--- config.mk ---
export PLATFORM = asap7
export DESIGN_NAME = midi_transmitter
export DESIGN_NICKNAME = d
export VERILOG_FILES = /design/src/rtl/midi_transmitter.sv
export SDC_FILE = /design/constraint.sdc
export NUM_CORES = 1
export LEC_CHECK = 0
export BUFFER_PORTS_ARGS = -buffer_cell BUFx2_ASAP7_75t_R
export CAP_MARGIN = 15
export CORE_ASPECT_RATIO = 1.4
export CORE_MARGIN = 1
export CORE_UTILIZATION = 30
export CORNER = BC
export DETAILED_ROUTE_END_ITERATION = 16
export PLACE_DENSITY_LB_ADDON = 0.2
export SYNTH_ARGS = -nofsm -noshare
export SYNTH_HDL_FRONTEND = slang
export SYNTH_SLANG_ARGS = --single-unit
--- constraint.sdc ---
# times in ps, capacitances in fF
create_clock -name clk -period 195 [get_ports clk]
set_clock_uncertainty 10 [all_clocks]
set_input_delay 19.5 -clock clk [delete_from_list [all_inputs] [get_ports clk]]
set_output_delay 19.5 -clock clk [all_outputs]
set_load 1 [all_outputs]
--- src/rtl/midi_transmitter.sv ---
// MIDI 8N1 serial transmitter: accepts status/data1/data2 messages and shifts them out LSB first.
// Optional build macro RUNNING_STATUS_EN suppresses repeated channel status bytes (MIDI running status).
module midi_transmitter #(
  parameter int CLKS_PER_BIT = 128
) (
  input  logic       clk,
  input  logic       rst,
  input  logic       msg_valid,
  output logic       msg_ready,
  input  logic [7:0] status,
  input  logic [7:0] data1,
  input  logic [7:0] data2,
  input  logic       two_byte,
  output logic       midi_out,
  output logic       busy,
  output logic       err
);

  localparam int CNT_W = (CLKS_PER_BIT > 1) ? $clog2(CLKS_PER_BIT) : 1;
  localparam logic [CNT_W-1:0] LAST_TICK = CNT_W'(CLKS_PER_BIT - 1);

  typedef enum logic [1:0] {
    IDLE  = 2'd0,
    START = 2'd1,
    DATA  = 2'd2,
    STOP  = 2'd3
  } state_e;

  state_e           state_q, state_d;
  logic [CNT_W-1:0] tick_q, tick_d;
  logic [2:0]       bit_q, bit_d;
  logic [1:0]       byte_q, byte_d;
  logic [1:0]       last_q, last_d;
  logic [7:0]       status_q, status_d;
  logic [7:0]       data1_q, data1_d;
  logic [7:0]       data2_q, data2_d;
  logic             err_q, err_d;

  logic       accept;
  logic       legal;
  logic       bit_end;
  logic       last_byte;
  logic       skip_status;
  logic [7:0] cur_byte;

  assign accept    = msg_valid && (state_q == IDLE);
  assign legal     = status[7];
  assign bit_end   = (tick_q == LAST_TICK);
  assign last_byte = (byte_q == last_q);

`ifdef RUNNING_STATUS_EN
  logic [7:0] rs_q, rs_d;

  // rs_q only ever holds 0x00 or a channel status, so a legal status can match it only when repeated.
  assign skip_status = legal && (status == rs_q);

  always_comb begin
    rs_d = rs_q;
    if (accept && legal) begin
      rs_d = (status >= 8'hF0) ? 8'h00 : status;
    end
  end

  always_ff @(posedge clk or posedge rst) begin
    if (rst) rs_q <= 8'h00;
    else     rs_q <= rs_d;
  end
`else
  assign skip_status = 1'b0;
`endif

  // State register
  always_ff @(posedge clk or posedge rst) begin
    if (rst) state_q <= IDLE;
    else     state_q <= state_d;
  end

  // Next-state logic
  always_comb begin
    // NOTE: every always_comb target gets a default first so no path leaves it unassigned (no latch).
    state_d = state_q;
    case (state_q)
      IDLE:    if (accept && legal)           state_d = START;
      START:   if (bit_end)                   state_d = DATA;
      DATA:    if (bit_end && bit_q == 3'd7)  state_d = STOP;
      STOP:    if (bit_end)                   state_d = last_byte ? IDLE : START;
      default:                                state_d = IDLE;
    endcase
  end

  // Datapath next-state: bit timing, byte sequencing and message capture
  always_comb begin
    tick_d   = (state_q == IDLE || bit_end) ? '0 : tick_q + 1'b1;
    bit_d    = (state_q == DATA && bit_end) ? bit_q + 3'd1 : bit_q;
    byte_d   = byte_q;
    last_d   = last_q;
    status_d = status_q;
    data1_d  = data1_q;
    data2_d  = data2_q;
    err_d    = 1'b0;

    if (accept) begin
      err_d = ~legal;
      if (legal) begin
        status_d = status;
        data1_d  = data1;
        data2_d  = data2;
        byte_d   = skip_status ? 2'd1 : 2'd0;
        last_d   = two_byte ? 2'd1 : 2'd2;
      end
    end else if (state_q == STOP && bit_end && !last_byte) begin
      byte_d = byte_q + 2'd1;
    end
  end

  always_ff @(posedge clk or posedge rst) begin
    if (rst) begin
      tick_q   <= '0;
      bit_q    <= 3'd0;
      byte_q   <= 2'd0;
      last_q   <= 2'd0;
      status_q <= 8'h00;
      data1_q  <= 8'h00;
      data2_q  <= 8'h00;
      err_q    <= 1'b0;
    end else begin
      // NOTE: sequential state uses non-blocking assignment so all registers update together at the edge.
      tick_q   <= tick_d;
      bit_q    <= bit_d;
      byte_q   <= byte_d;
      last_q   <= last_d;
      status_q <= status_d;
      data1_q  <= data1_d;
      data2_q  <= data2_d;
      err_q    <= err_d;
    end
  end

  // Output logic
  always_comb begin
    case (byte_q)
      2'd0:    cur_byte = status_q;
      2'd1:    cur_byte = data1_q;
      default: cur_byte = data2_q;
    endcase

    midi_out  = 1'b1;
    msg_ready = (state_q == IDLE);
    busy      = (state_q != IDLE);
    err       = err_q;
    case (state_q)
      START:   midi_out = 1'b0;
      DATA:    midi_out = cur_byte[bit_q];
      default: midi_out = 1'b1;
    endcase
  end

endmodule

# Yosys cells after proc, flatten, opt, wreduce, memory -nomap -nowiden
# Cells that the tools add are included.
# word_totals
ff_bits	41
in_bits	28
output_inout_bits	4
word_cells	57
# op_classes
magnitude_cmp	1
n_mux	16
n_eq_ne	12
n_reduce_logical	15
addsub	3
bitwise_logic	1
# ops
operator	n
$mux W2	8
$pmux W8 S2	1
$ne A2 B2 Y1 const B	4
$pmux W2 S4	1
$add A7 B1 Y7 const B	1
$eq A7 B7 Y1 const B	1
$mux W7	1
$logic_and A1 B1 Y1	6
$eq A2 B1 Y1 const B	2
$eq A2 B2 Y1 const B	2
$logic_not A2 Y1	2
$lt A3 B4 Y1 const B	1
$reduce_and A2 Y1	2
$reduce_and A4 Y1	1
$reduce_bool A2 Y1	2
$add A3 B1 Y3 const B	1
$bmux W1 S3	1
$eq A3 B3 Y1 const B	1
$mux W1	3
$add A2 B1 Y2 const B	1
$eq A2 B2 Y1	1
$ne A2 B1 Y1 const B	1
$pmux W1 S2	1
$logic_not A1 Y1	1
2 further kinds	2

# Depth between registers and ports, before layout
# Gate-level depths: netlist of run 1.
# logic_depth
depth_word	5
depth_mapped	8
depth_no_buf	5

# Worst setup path before layout of run 1
# Ideal clock, no wire load.
# synth_timing
kind	register to register
from	reg tick_q[0]
to	reg bit_q[2]
path_stages_with_launch	6
t_arrival_ps	187.1
setup_time_ps	14.7
path_slack_ps	-16.8
synth_period_minus_slack_ps	211.8
required_time_ps	170.3
path_buffers	1
cell_sequence	DFFASRHQNx1 > OR5x1 > OR3x1 > BUFx3 > OR4x1 > XOR2x2
# synth_between
elab_chain_cells	2
# synth_lines
element	line_no	text
start: declaration	30	logic [CNT_W-1:0] tick_q, tick_d;
start signal: assignment	128	tick_q <= tick_d;
$eq A7 B7 Y1	48	assign bit_end = (tick_q == LAST_TICK);
$logic_and A1 B1 Y1	94	bit_d = (state_q == DATA && bit_end) ? bit_q + 3'd1 : bit_q;
end signal: assignment	129	bit_q <= bit_d;
end: declaration	31	logic [2:0] bit_q, bit_d;
# No other way between the ends.
# A chain may end at the register's enable or synchronous reset.

# Worst setup path in the final report of run 1
# layout_timing
from	reg byte_q[0]
to	out midi_out
# layout_between
elab_chain_cells	5
elab_cells_between_ends	6
classes_between	1 x eq/ne; 4 x mux; 1 x reduce/logical
# layout_lines
element	line_no	text
start: declaration	32	logic [1:0] byte_q, byte_d;
start signal: assignment	130	byte_q <= byte_d;
$eq A2 B1 Y1 / $logic_not A2 Y1 (equally long branches)	141	case (byte_q)
$pmux W8 S2 *	141	
$bmux W1 S3 *	153	DATA: midi_out = cur_byte[bit_q];
$mux W1 (not written as such) *	153	
$pmux W1 S2 *	151	case (state_q)
end: declaration	14	output logic midi_out,
# Every way passes the cells marked *; elsewhere a longest branch is shown, timed or not. The select of a mux whose other input is x is not followed.

==> impl_results.md, run 1 <==
* Outcome: complete, but fails checks
* Failing checks: setup timing
* Tot GR Track Use at 5.208%
* Overflow after GRT at 0
* DIE AREA at 147.7 µm²
* XOR/XNOR share of the synthesized area at 3.125%
* Port bufs at 31
* Yosys cell types at 23
* DR vias at 2263
* Min cycle time layout at 248.5 ps
* Antenna viol nets, final at 0
* Core footprint at 101.4 µm²
* Post-Synthesis Cells at 205
* First-pass GRT wire length at 984 µm
* Crit Path Max Fanout at 8
* Relative slew slack at 69.03%
* Worst skew pair latency at 42 ps
* TNS Setup at -53.47 ps
* CTS buffer count at 5
* Kind of critical path: reg -> out
* Worst slew pin tran at 99.10 ps
* Post-synthesis compound-gate area fraction at 21.83%
* Crit. End Element: output pin
* WL/cell at 1.300 µm
* CTS tree: done
* Fin crit share at 127.4%
* Clock buffer depth at 2
* LEAKAGE at 0.02794 µW
* RSZ-0062 raised after global routing: true
* Post-Place Cell Area at 38.87 µm²
* PD cells at 10840 nW/µm²
* Sequential share of the synthesized area at 50.47%
* Final Hold Fails at 0
* GP Congestion at 0.5505
* Starting Density at 30.38%
* Vias/cell at 5.097
* # nets final at 383
* Arrival time at the worst endpoint at 219 ps
* Hpwl dp at 429.6 µm
* CTS H-tree lvls at 2
* DRT iter0 DRCs at 48
* Simple-gate share of the synthesized area at 18.70%
* Pre-antenna DRT Iters at 3
* Clock root cell: BUFx4
* Final Slew Violations at 0
* CP Launch Type: register
* CTS sink cnt at 41
* Most common cell after layout, fill and taps aside: BUFx2
* Synthesized area per cell at 0.1502 µm²
* Final instance area at 44.22 µm²
* Fmax achieved at 4.025 GHz
* Area grow syn2layout at 43.61%
* Routed wire length at 577 µm
* Critical Path RT at 166 ps
* Die height at 13.99 µm
* Clock-pin slew of the registers on the worst-case setup and hold paths at 18 ps
* Worst setup margin at -53.47 ps
* Fraction of layout instances using a drive strength above 1 at 51.12%
* Cells after DPL at 379
* Post-Layout Cell Count at 444
* Adder-cell share of the synthesized area at 0%
* DRC Markers at 0
* Hold Slack at 2.908 ps
* Ant. Diodes at 0
* Final setup vio count at 1
* Largest net degree at the start of global routing at 42
* Register bit total from synthesis at 41
* Commonest non-fill, non-tap cells in the layout: BUFx2, DFFASRHQNx1, TIEHIx1, NAND2x1, BUFx3
* Synth warn at 1
* Largest family of logic cells by synthesized area: compound AO/OA/AOI/OAI gates
* IO Pins at 32
* Synth Cell Area at 30.79 µm²
* Overall die width at 10.56 µm
* Vias in the first global route at 2286
* Number of max-cap violations at 0
* Type of the tightest min-delay check: in -> reg
* Worst vdd ir at 3.653 mV
* Row Count at 44
* Final Core Density at 43.63%
report_power, final:
group	switching, µW	total, µW	internal [µW]
Combinational	22.9	49.5	26.5
Clock	102	195	93.7
Sequential	0	234	234
Total	125	479	354
cell usage after synthesis:
cell         count  area, µm²
OA22x2           1     0.1458
BUFx4f           1     0.1166
OR3x1            8     0.6998
TIEHIx1          1    0.04374
OR4x1            1     0.1021
OR2x2            4     0.3499
NAND2x1         33      2.887
OA211x2          8     0.9331
AND2x2           7     0.6124
AOI21x1          3     0.3499
OA21x2          29      2.960
DFFASRHQNx1     41      15.54
XOR2x2           2     0.3208
NOR2x1           2     0.1750
BUFx3            5     0.4374
AO21x1          10     0.8748
XNOR2x2          4     0.6415
AND3x1           8     0.6998
OAI21x1         10      1.166
BUFx2            7     0.5103
OR5x1            2     0.2333
INVx1           16     0.6998
AO221x1          2     0.2916
state kept, by name, summed over array words and instances (netlist names):
signal / cells
tick_q: 7
last_q: 2
err: 1
byte_q: 2
bit_q: 3
data1_q: 8
data2_q: 8
status_q: 8
state_q: 2
per-stage QoR:
step	setup slack, ps	total power, µW
final	-53.47	479.2
after global routing	-59.95	495.8
after global placement	-8.629	269.0
after CTS	-55.42	485.5
after detailed placement	-10.66	269.1
after floorplan	-12.37	255.5
path summary, 6_finish.rpt:
| kind | start | endpoint | slack (ps) | depth (start not counted) |
|---|---|---|---|---|
| worst max-delay path | byte_q[0]$_DFFE_PP0P_ | midi_out | -53 | 7 |
| worst min-delay path | data1[5] | data1_q[5]$_DFFE_PP0P_ | 3 | 4 |
| worst max register to register | tick_q[4]$_DFF_PP0_ | byte_q[1]$_DFFE_PP0P_ | 3 | 5 |
| worst min register to register | status_q[7]$_DFFE_PP0P_ | status_q[7]$_DFFE_PP0P_ | 28 | 1 |
| max in group asynchronous | rst | data2_q[0]$_DFFE_PP0P_ | 145 | 4 |
| min in group asynchronous | rst | data1_q[2]$_DFFE_PP0P_ | 6 | 4 |
worst max-delay path, cell delays in order, from the launching register on:
cell	delay (ps)
DFFASRHQNx1	47
BUFx6f	18
NAND2x1	6
OA211x2	25
OR3x1	20
AO221x1	21
OA211x2	26
BUFx3	14
final cells by class:
type	instances	area [µm²]
multi-input cells	134	13.56
inverters	16	0.7144
fillers	566	57.14
tie cells	41	1.793
flip-flops and latches	41	15.54
clock buffers	7	0.7582
clock inverters	1	0.07290
well taps	88	2.566
repair buffers	116	9.215
metal layers:
layer / vias up / track usage (%) / routed length (µm)
M5: 0 / 2.081 / 22
M7: - / 0 / 0
M6: 0 / 0 / 0
M3: 56 / 11.06 / 309
M2: 1243 / 10.45 / 219
M1: 943 / - / -
M4: 21 / 1.685 / 26
what timing repair did:
item	CTS	global route
setup buffers	3	3
hold buffers	52	0
setup endpoints to repair	4	12
endpoints found under the hold margin	67	0
gates resized for setup	2	6
pin swaps	7	5
cells by family after synthesis:
group	after synthesis
AND/OR/NAND/NOR	65
other	1
flip-flops	41
XOR/XNOR	6
buffers and inverters	29
AO/OA/AOI/OAI	63
Power figures use the tool's default switching activity.
==> inputs of run 2 (changes only) <==
Settings changed: SKIP_LAST_GASP set to 1.
==> impl_results.md, run 2 (same netlist as run 1, synthesis figures left out) <==
* Outcome: complete, but fails checks
* Failing checks: setup timing
* Relative slew slack at 69.02% (about the same)
* RSZ-0062 raised after global routing: true
* M3 wire len at 308 µm (-0.32%)
* Final Slew Violations at 0 (unchanged)
* Final setup vio count at 1 (unchanged)
* Ant. Diodes at 0 (unchanged)
* Worst Path Buf+Inv at 2 (unchanged)
* DR vias at 2251 (-0.53%)
* Worst r2r src: tick_q[4]$_DFF_PP0_
* Clock buffer depth at 2 (unchanged)
* Pre-antenna DRT Iters at 3 (unchanged)
* Clock root cell: BUFx4
* Routed wire length at 577 µm (unchanged)
* Die height at 13.99 µm (unchanged)
* Antenna viol nets, final at 0 (unchanged)
* Starting Density at 30.38% (unchanged)
* Worst vdd ir at 3.653 mV (unchanged)
* CTS tree: done
* Number of max-cap violations at 0 (unchanged)
* Worst skew pair latency at 42 ps (about the same)
* Worst setup margin at -53.48 ps (-0.005900 ps)
* Area grow syn2layout at 43.51% (about the same)
* Worst slew pin tran at 99.12 ps (+0.02423 ps)
* Critical Path RT at 166 ps (about the same)
* Hold_sp: data1[5]
* Largest regs: data1_q (8), data2_q (8), status_q (8)
* LEAKAGE at 0.02789 µW (-0.19%)
* Fraction of layout instances using a drive strength above 1 at 51.12% (unchanged)
* Crit. End Element: output pin
* CTS buffer count at 5 (unchanged)
* Clock-pin slew of the registers on the worst-case setup and hold paths at 18 ps (about the same)
* Type of the tightest min-delay check: in -> reg
* Slowest cell delay on critical path at 47 ps (about the same)
* CP most frequent cell: OA211x2
* Fin crit share at 127.4% (about the same)
* M4 wire length at 26 µm (unchanged)
* Final Core Density at 43.60% (about the same)
* CTS H-tree lvls at 2 (unchanged)
* GP Congestion at 0.5505 (unchanged)
* Design Power at 479.3 µW (about the same)
* PD cells at 10840 nW/µm² (about the same)
* Worst path slowest cell: DFFASRHQNx1
* Routed length on M2 at 219 µm (unchanged)
* Fmax achieved at 4.024 GHz (about the same)
* # nets final at 383 (unchanged)
* Worst setup startpoint: byte_q[0]$_DFFE_PP0P_
* Tot GR Track Use at 5.208% (unchanged)
* Min cycle time layout at 248.5 ps (+0.005900 ps)
* CP Launch Type: register
* Hpwl dp at 429.6 µm (unchanged)
* CTS sink cnt at 41 (unchanged)
* Vias in the first global route at 2286 (unchanged)
* Port bufs at 31 (unchanged)
* Most common cell after layout, fill and taps aside: BUFx2
* WL/cell at 1.300 µm (unchanged)
* IO Pins at 32 (unchanged)
* CP delay by family, top: compound AO/OA/AOI/OAI gates
* Commonest non-fill, non-tap cells in the layout: BUFx2, DFFASRHQNx1, TIEHIx1, BUFx3, NAND2x1
* Final Hold Fails at 0 (unchanged)
* First-pass GRT wire length at 984 µm (unchanged)
* Post-placement worst setup slack at -10.66 ps (unchanged)
* Crit Path Max Fanout at 8 (unchanged)
* DRC Markers at 0 (unchanged)
* Vias/cell at 5.070 (-0.53%)
* DIE AREA at 147.7 µm² (unchanged)
* FILL cells at 568 (+0.35%)
* Row Count at 44 (unchanged)
* DRT iter0 DRCs at 48 (unchanged)
* Core footprint at 101.4 µm² (unchanged)
* Overflow after GRT at 0 (unchanged)
* Hold Slack at 2.903 ps (-0.005900 ps)
* Largest net degree at the start of global routing at 42 (unchanged)
* TNS Setup at -53.48 ps (-0.005900 ps)
* Kind of critical path: reg -> out
* Worst-path cell chain: BUFx6f > NAND2x1 > OA211x2 > OR3x1 > AO221x1 > OA211x2 > BUFx3
* Arrival time at the worst endpoint at 219 ps (about the same)
* Overall die width at 10.56 µm (unchanged)
run 2: path summary, 6_finish.rpt:
kind | to | slack, ps | depth (start not counted)
max | midi_out | -53 | 7
min | data1_q[5]$_DFFE_PP0P_ | 3 | 4
max reg2reg | byte_q[1]$_DFFE_PP0P_ | 3 | 5
min reg2reg | status_q[7]$_DFFE_PP0P_ | 28 | 1
max in group asynchronous | data2_q[0]$_DFFE_PP0P_ | 145 | 4
min in group asynchronous | data1_q[2]$_DFFE_PP0P_ | 6 | 4
run 2: layout make-up:
cell class | count | area, µm² | share of cell area (%)
Clock buffer | 7 | 0.7582 | 1.716
Tie cell | 41 | 1.793 | 4.058
Inverter | 16 | 0.7144 | 1.617
Timing Repair Buffer | 116 | 9.185 | 20.79
Sequential cell | 41 | 15.54 | 35.17
Tap cell | 88 | 2.566 | 5.807
Clock inverter | 1 | 0.07290 | 0.1650
Multi-Input combinational cell | 134 | 13.56 | 30.68
run 2: tightest hold or removal path, stage by stage:
cell and delay [ps]:
BUFx2 10, BUFx2 12, BUFx2 12, OA21x2 15
run 2: where the power goes:
part / total, µW / switching (µW) / internal (µW)
Sequential: 234 / 0 / 234
Combinational: 49.5 / 22.9 / 26.5
Clock: 196 / 102 / 93.7
Total: 479 / 125 / 354
run 2: through the flow:
stage,std cells,instance area (µm²)
after global placement,379,38.87
after global routing,444,44.19
after detailed placement,379,38.87
final,444,44.19
after CTS,441,43.68
after floorplan,245,32.64
run 2: repair_timing:
item                                   4_1_cts  5_1_grt
pin swaps                                    7        5
endpoints found under the hold margin       67        0
gates resized for setup                      2        5
setup buffers                                3        3
setup endpoints to repair                    4       12
hold buffers                                52        0
run 2: per-layer routing:
layer	vias to the layer above	share of wire [%]	GRT usage, %
M1	943	-	-
M2	1231	38	10.45
M3	56	53	11.06
M4	21	4.5	1.685
M5	0	3.8	2.081
M6	0	0	0
M7	-	0	0
==> inputs of run 3 (changes only) <==
Settings changed: RECOVER_POWER set to 25.
==> impl_results.md, run 3 (same netlist as run 1, synthesis figures left out) <==
* Arrival time at the worst endpoint at 219 ps (about the same)
* Clock root cell: BUFx4
* Worst setup startpoint: byte_q[0]$_DFFE_PP0P_
* Fmax achieved at 4.024 GHz (unchanged)
* Design Power at 479.3 µW (unchanged)
* Tot GR Track Use at 5.208% (unchanged)
* Hold_sp: data1[5]
* Crit. End Element: output pin
* Number of max-cap violations at 0 (unchanged)
* Failing checks: setup timing
* Worst skew pair latency at 42 ps (about the same)
* Commonest non-fill, non-tap cells in the layout: BUFx2, DFFASRHQNx1, TIEHIx1, NAND2x1, BUFx3
* Antenna viol nets, final at 0 (unchanged)
* DR vias at 2251 (unchanged)
* CTS tree: done
* Fraction of layout instances using a drive strength above 1 at 51.12% (unchanged)
* Ant. Diodes at 0 (unchanged)
* DRC Markers at 0 (unchanged)
* Vias/cell at 5.070 (unchanged)
* RSZ-0062 raised after global routing: true
* First-pass GRT wire length at 984 µm (unchanged)
* Clock-pin slew of the registers on the worst-case setup and hold paths at 18 ps (about the same)
* Outcome: complete, but fails checks
* Port bufs at 31 (unchanged)
* Final setup vio count at 1 (unchanged)
* Largest regs: data1_q (8), data2_q (8), status_q (8)
* CTS H-tree lvls at 2 (unchanged)
* # nets final at 383 (unchanged)
* Final Slew Violations at 0 (unchanged)
* Largest net degree at the start of global routing at 42 (unchanged)
* WL/cell at 1.300 µm (unchanged)
* Min cycle time layout at 248.5 ps (unchanged)
* PD cells at 10850 nW/µm² (about the same)
* Final Hold Fails at 0 (unchanged)
* Final Core Density at 43.58% (about the same)
* Crit Path Max Fanout at 8 (unchanged)
* Die height at 13.99 µm (unchanged)
* Type of the tightest min-delay check: in -> reg
* CP Launch Type: register
* Min-Delay Path Depth at 4 (unchanged)
* IO Pins at 32 (unchanged)
* Hpwl dp at 429.6 µm (unchanged)
* Row Count at 44 (unchanged)
* Relative slew slack at 56.86% (-12 points)
* R2R depth at 5 (unchanged)
* DIE AREA at 147.7 µm² (unchanged)
* Area grow syn2layout at 43.47% (about the same)
* Fin crit share at 127.4% (unchanged)
* LEAKAGE at 0.02787 µW (about the same)
* Worst setup margin at -53.48 ps (unchanged)
* CTS sink cnt at 41 (unchanged)
* GP Congestion at 0.5505 (unchanged)
* Overall die width at 10.56 µm (unchanged)
* DRT iter0 DRCs at 48 (unchanged)
* Core footprint at 101.4 µm² (unchanged)
* Worst r2r src: tick_q[4]$_DFF_PP0_
* Worst vdd ir at 3.654 mV (about the same)
* Overflow after GRT at 0 (unchanged)
* Kind of critical path: reg -> out
* Most common cell after layout, fill and taps aside: BUFx2
* TNS Setup at -53.48 ps (unchanged)
* Routed wire length at 577 µm (unchanged)
* CTS buffer count at 5 (unchanged)
* Clock buffer depth at 2 (unchanged)
* Starting Density at 30.38% (unchanged)
* Worst slew pin tran at 138.0 ps (+38.92 ps)
* Vias in the first global route at 2286 (unchanged)
* Pre-antenna DRT Iters at 3 (unchanged)
* Critical Path RT at 166 ps (about the same)
run 3: changes by cell type in the layout (fill, tap and decap cells not counted):
cell / before / now
BUFx2: 83 / 84
BUFx3: 32 / 31
run 3: area by class of cell:
| cell class | instances | area (µm²) |
|---|---|---|
| Clock buffer | 7 | 0.7582 |
| Clock inverter | 1 | 0.07290 |
| Fill cell | 569 | 57.18 |
| Inverter | 16 | 0.7144 |
| Multi-Input combinational cell | 134 | 13.56 |
| Sequential cell | 41 | 15.54 |
| Tap cell | 88 | 2.566 |
| Tie cell | 41 | 1.793 |
| Timing Repair Buffer | 116 | 9.171 |
run 3: final timing paths:
path                       slack [ps]                       to
setup / recovery                  -53                 midi_out
hold / removal                      3   data1_q[5]$_DFFE_PP0P_
setup reg to reg                    3    byte_q[1]$_DFFE_PP0P_
hold reg to reg                    28  status_q[7]$_DFFE_PP0P_
max in group asynchronous         128   data2_q[0]$_DFFE_PP0P_
min in group asynchronous          19   data1_q[2]$_DFFE_PP0P_
run 3: through the flow:
stage,cells,setup WS [ps],area (µm²),hold slack [ps]
2_1_floorplan,245,-12.37,32.64,14.38
3_3_place_gp,379,-8.629,38.87,25.87
4_1_cts,441,-55.42,43.68,2.253
3_5_place_dp,379,-10.66,38.87,25.95
6_report,444,-53.48,44.18,2.903
5_1_grt,444,-59.95,44.18,1.694
run 3: worst max-delay path, stage by stage, from the launching register on:
cell and delay, ps:
DFFASRHQNx1 47, BUFx6f 18, NAND2x1 6, OA211x2 25, OR3x1 20, AO221x1 21, OA211x2 26, BUFx3 14
run 3: where the power goes:
part / switching (µW) / internal, µW
combinational: 22.9 / 26.3
clock: 102 / 93.7
sequential: 0 / 234
total: 125 / 354
run 3: layer usage:
layer | GRT usage (%) | wire (µm)
M4 | 1.685 | 26
M2 | 10.45 | 219
M5 | 2.081 | 22
M7 | 0 | 0
M6 | 0 | 0
M3 | 11.06 | 308
run 3: repair_timing:
action                     in CTS  in global routing
hold endpoints to repair       67                  0
hold buffers                   52                  0
gates cloned                    0                  0
pin swaps                       7                  5
setup endpoints to repair       4                 12
gates resized for setup         2                  5
setup buffers                   3                  3
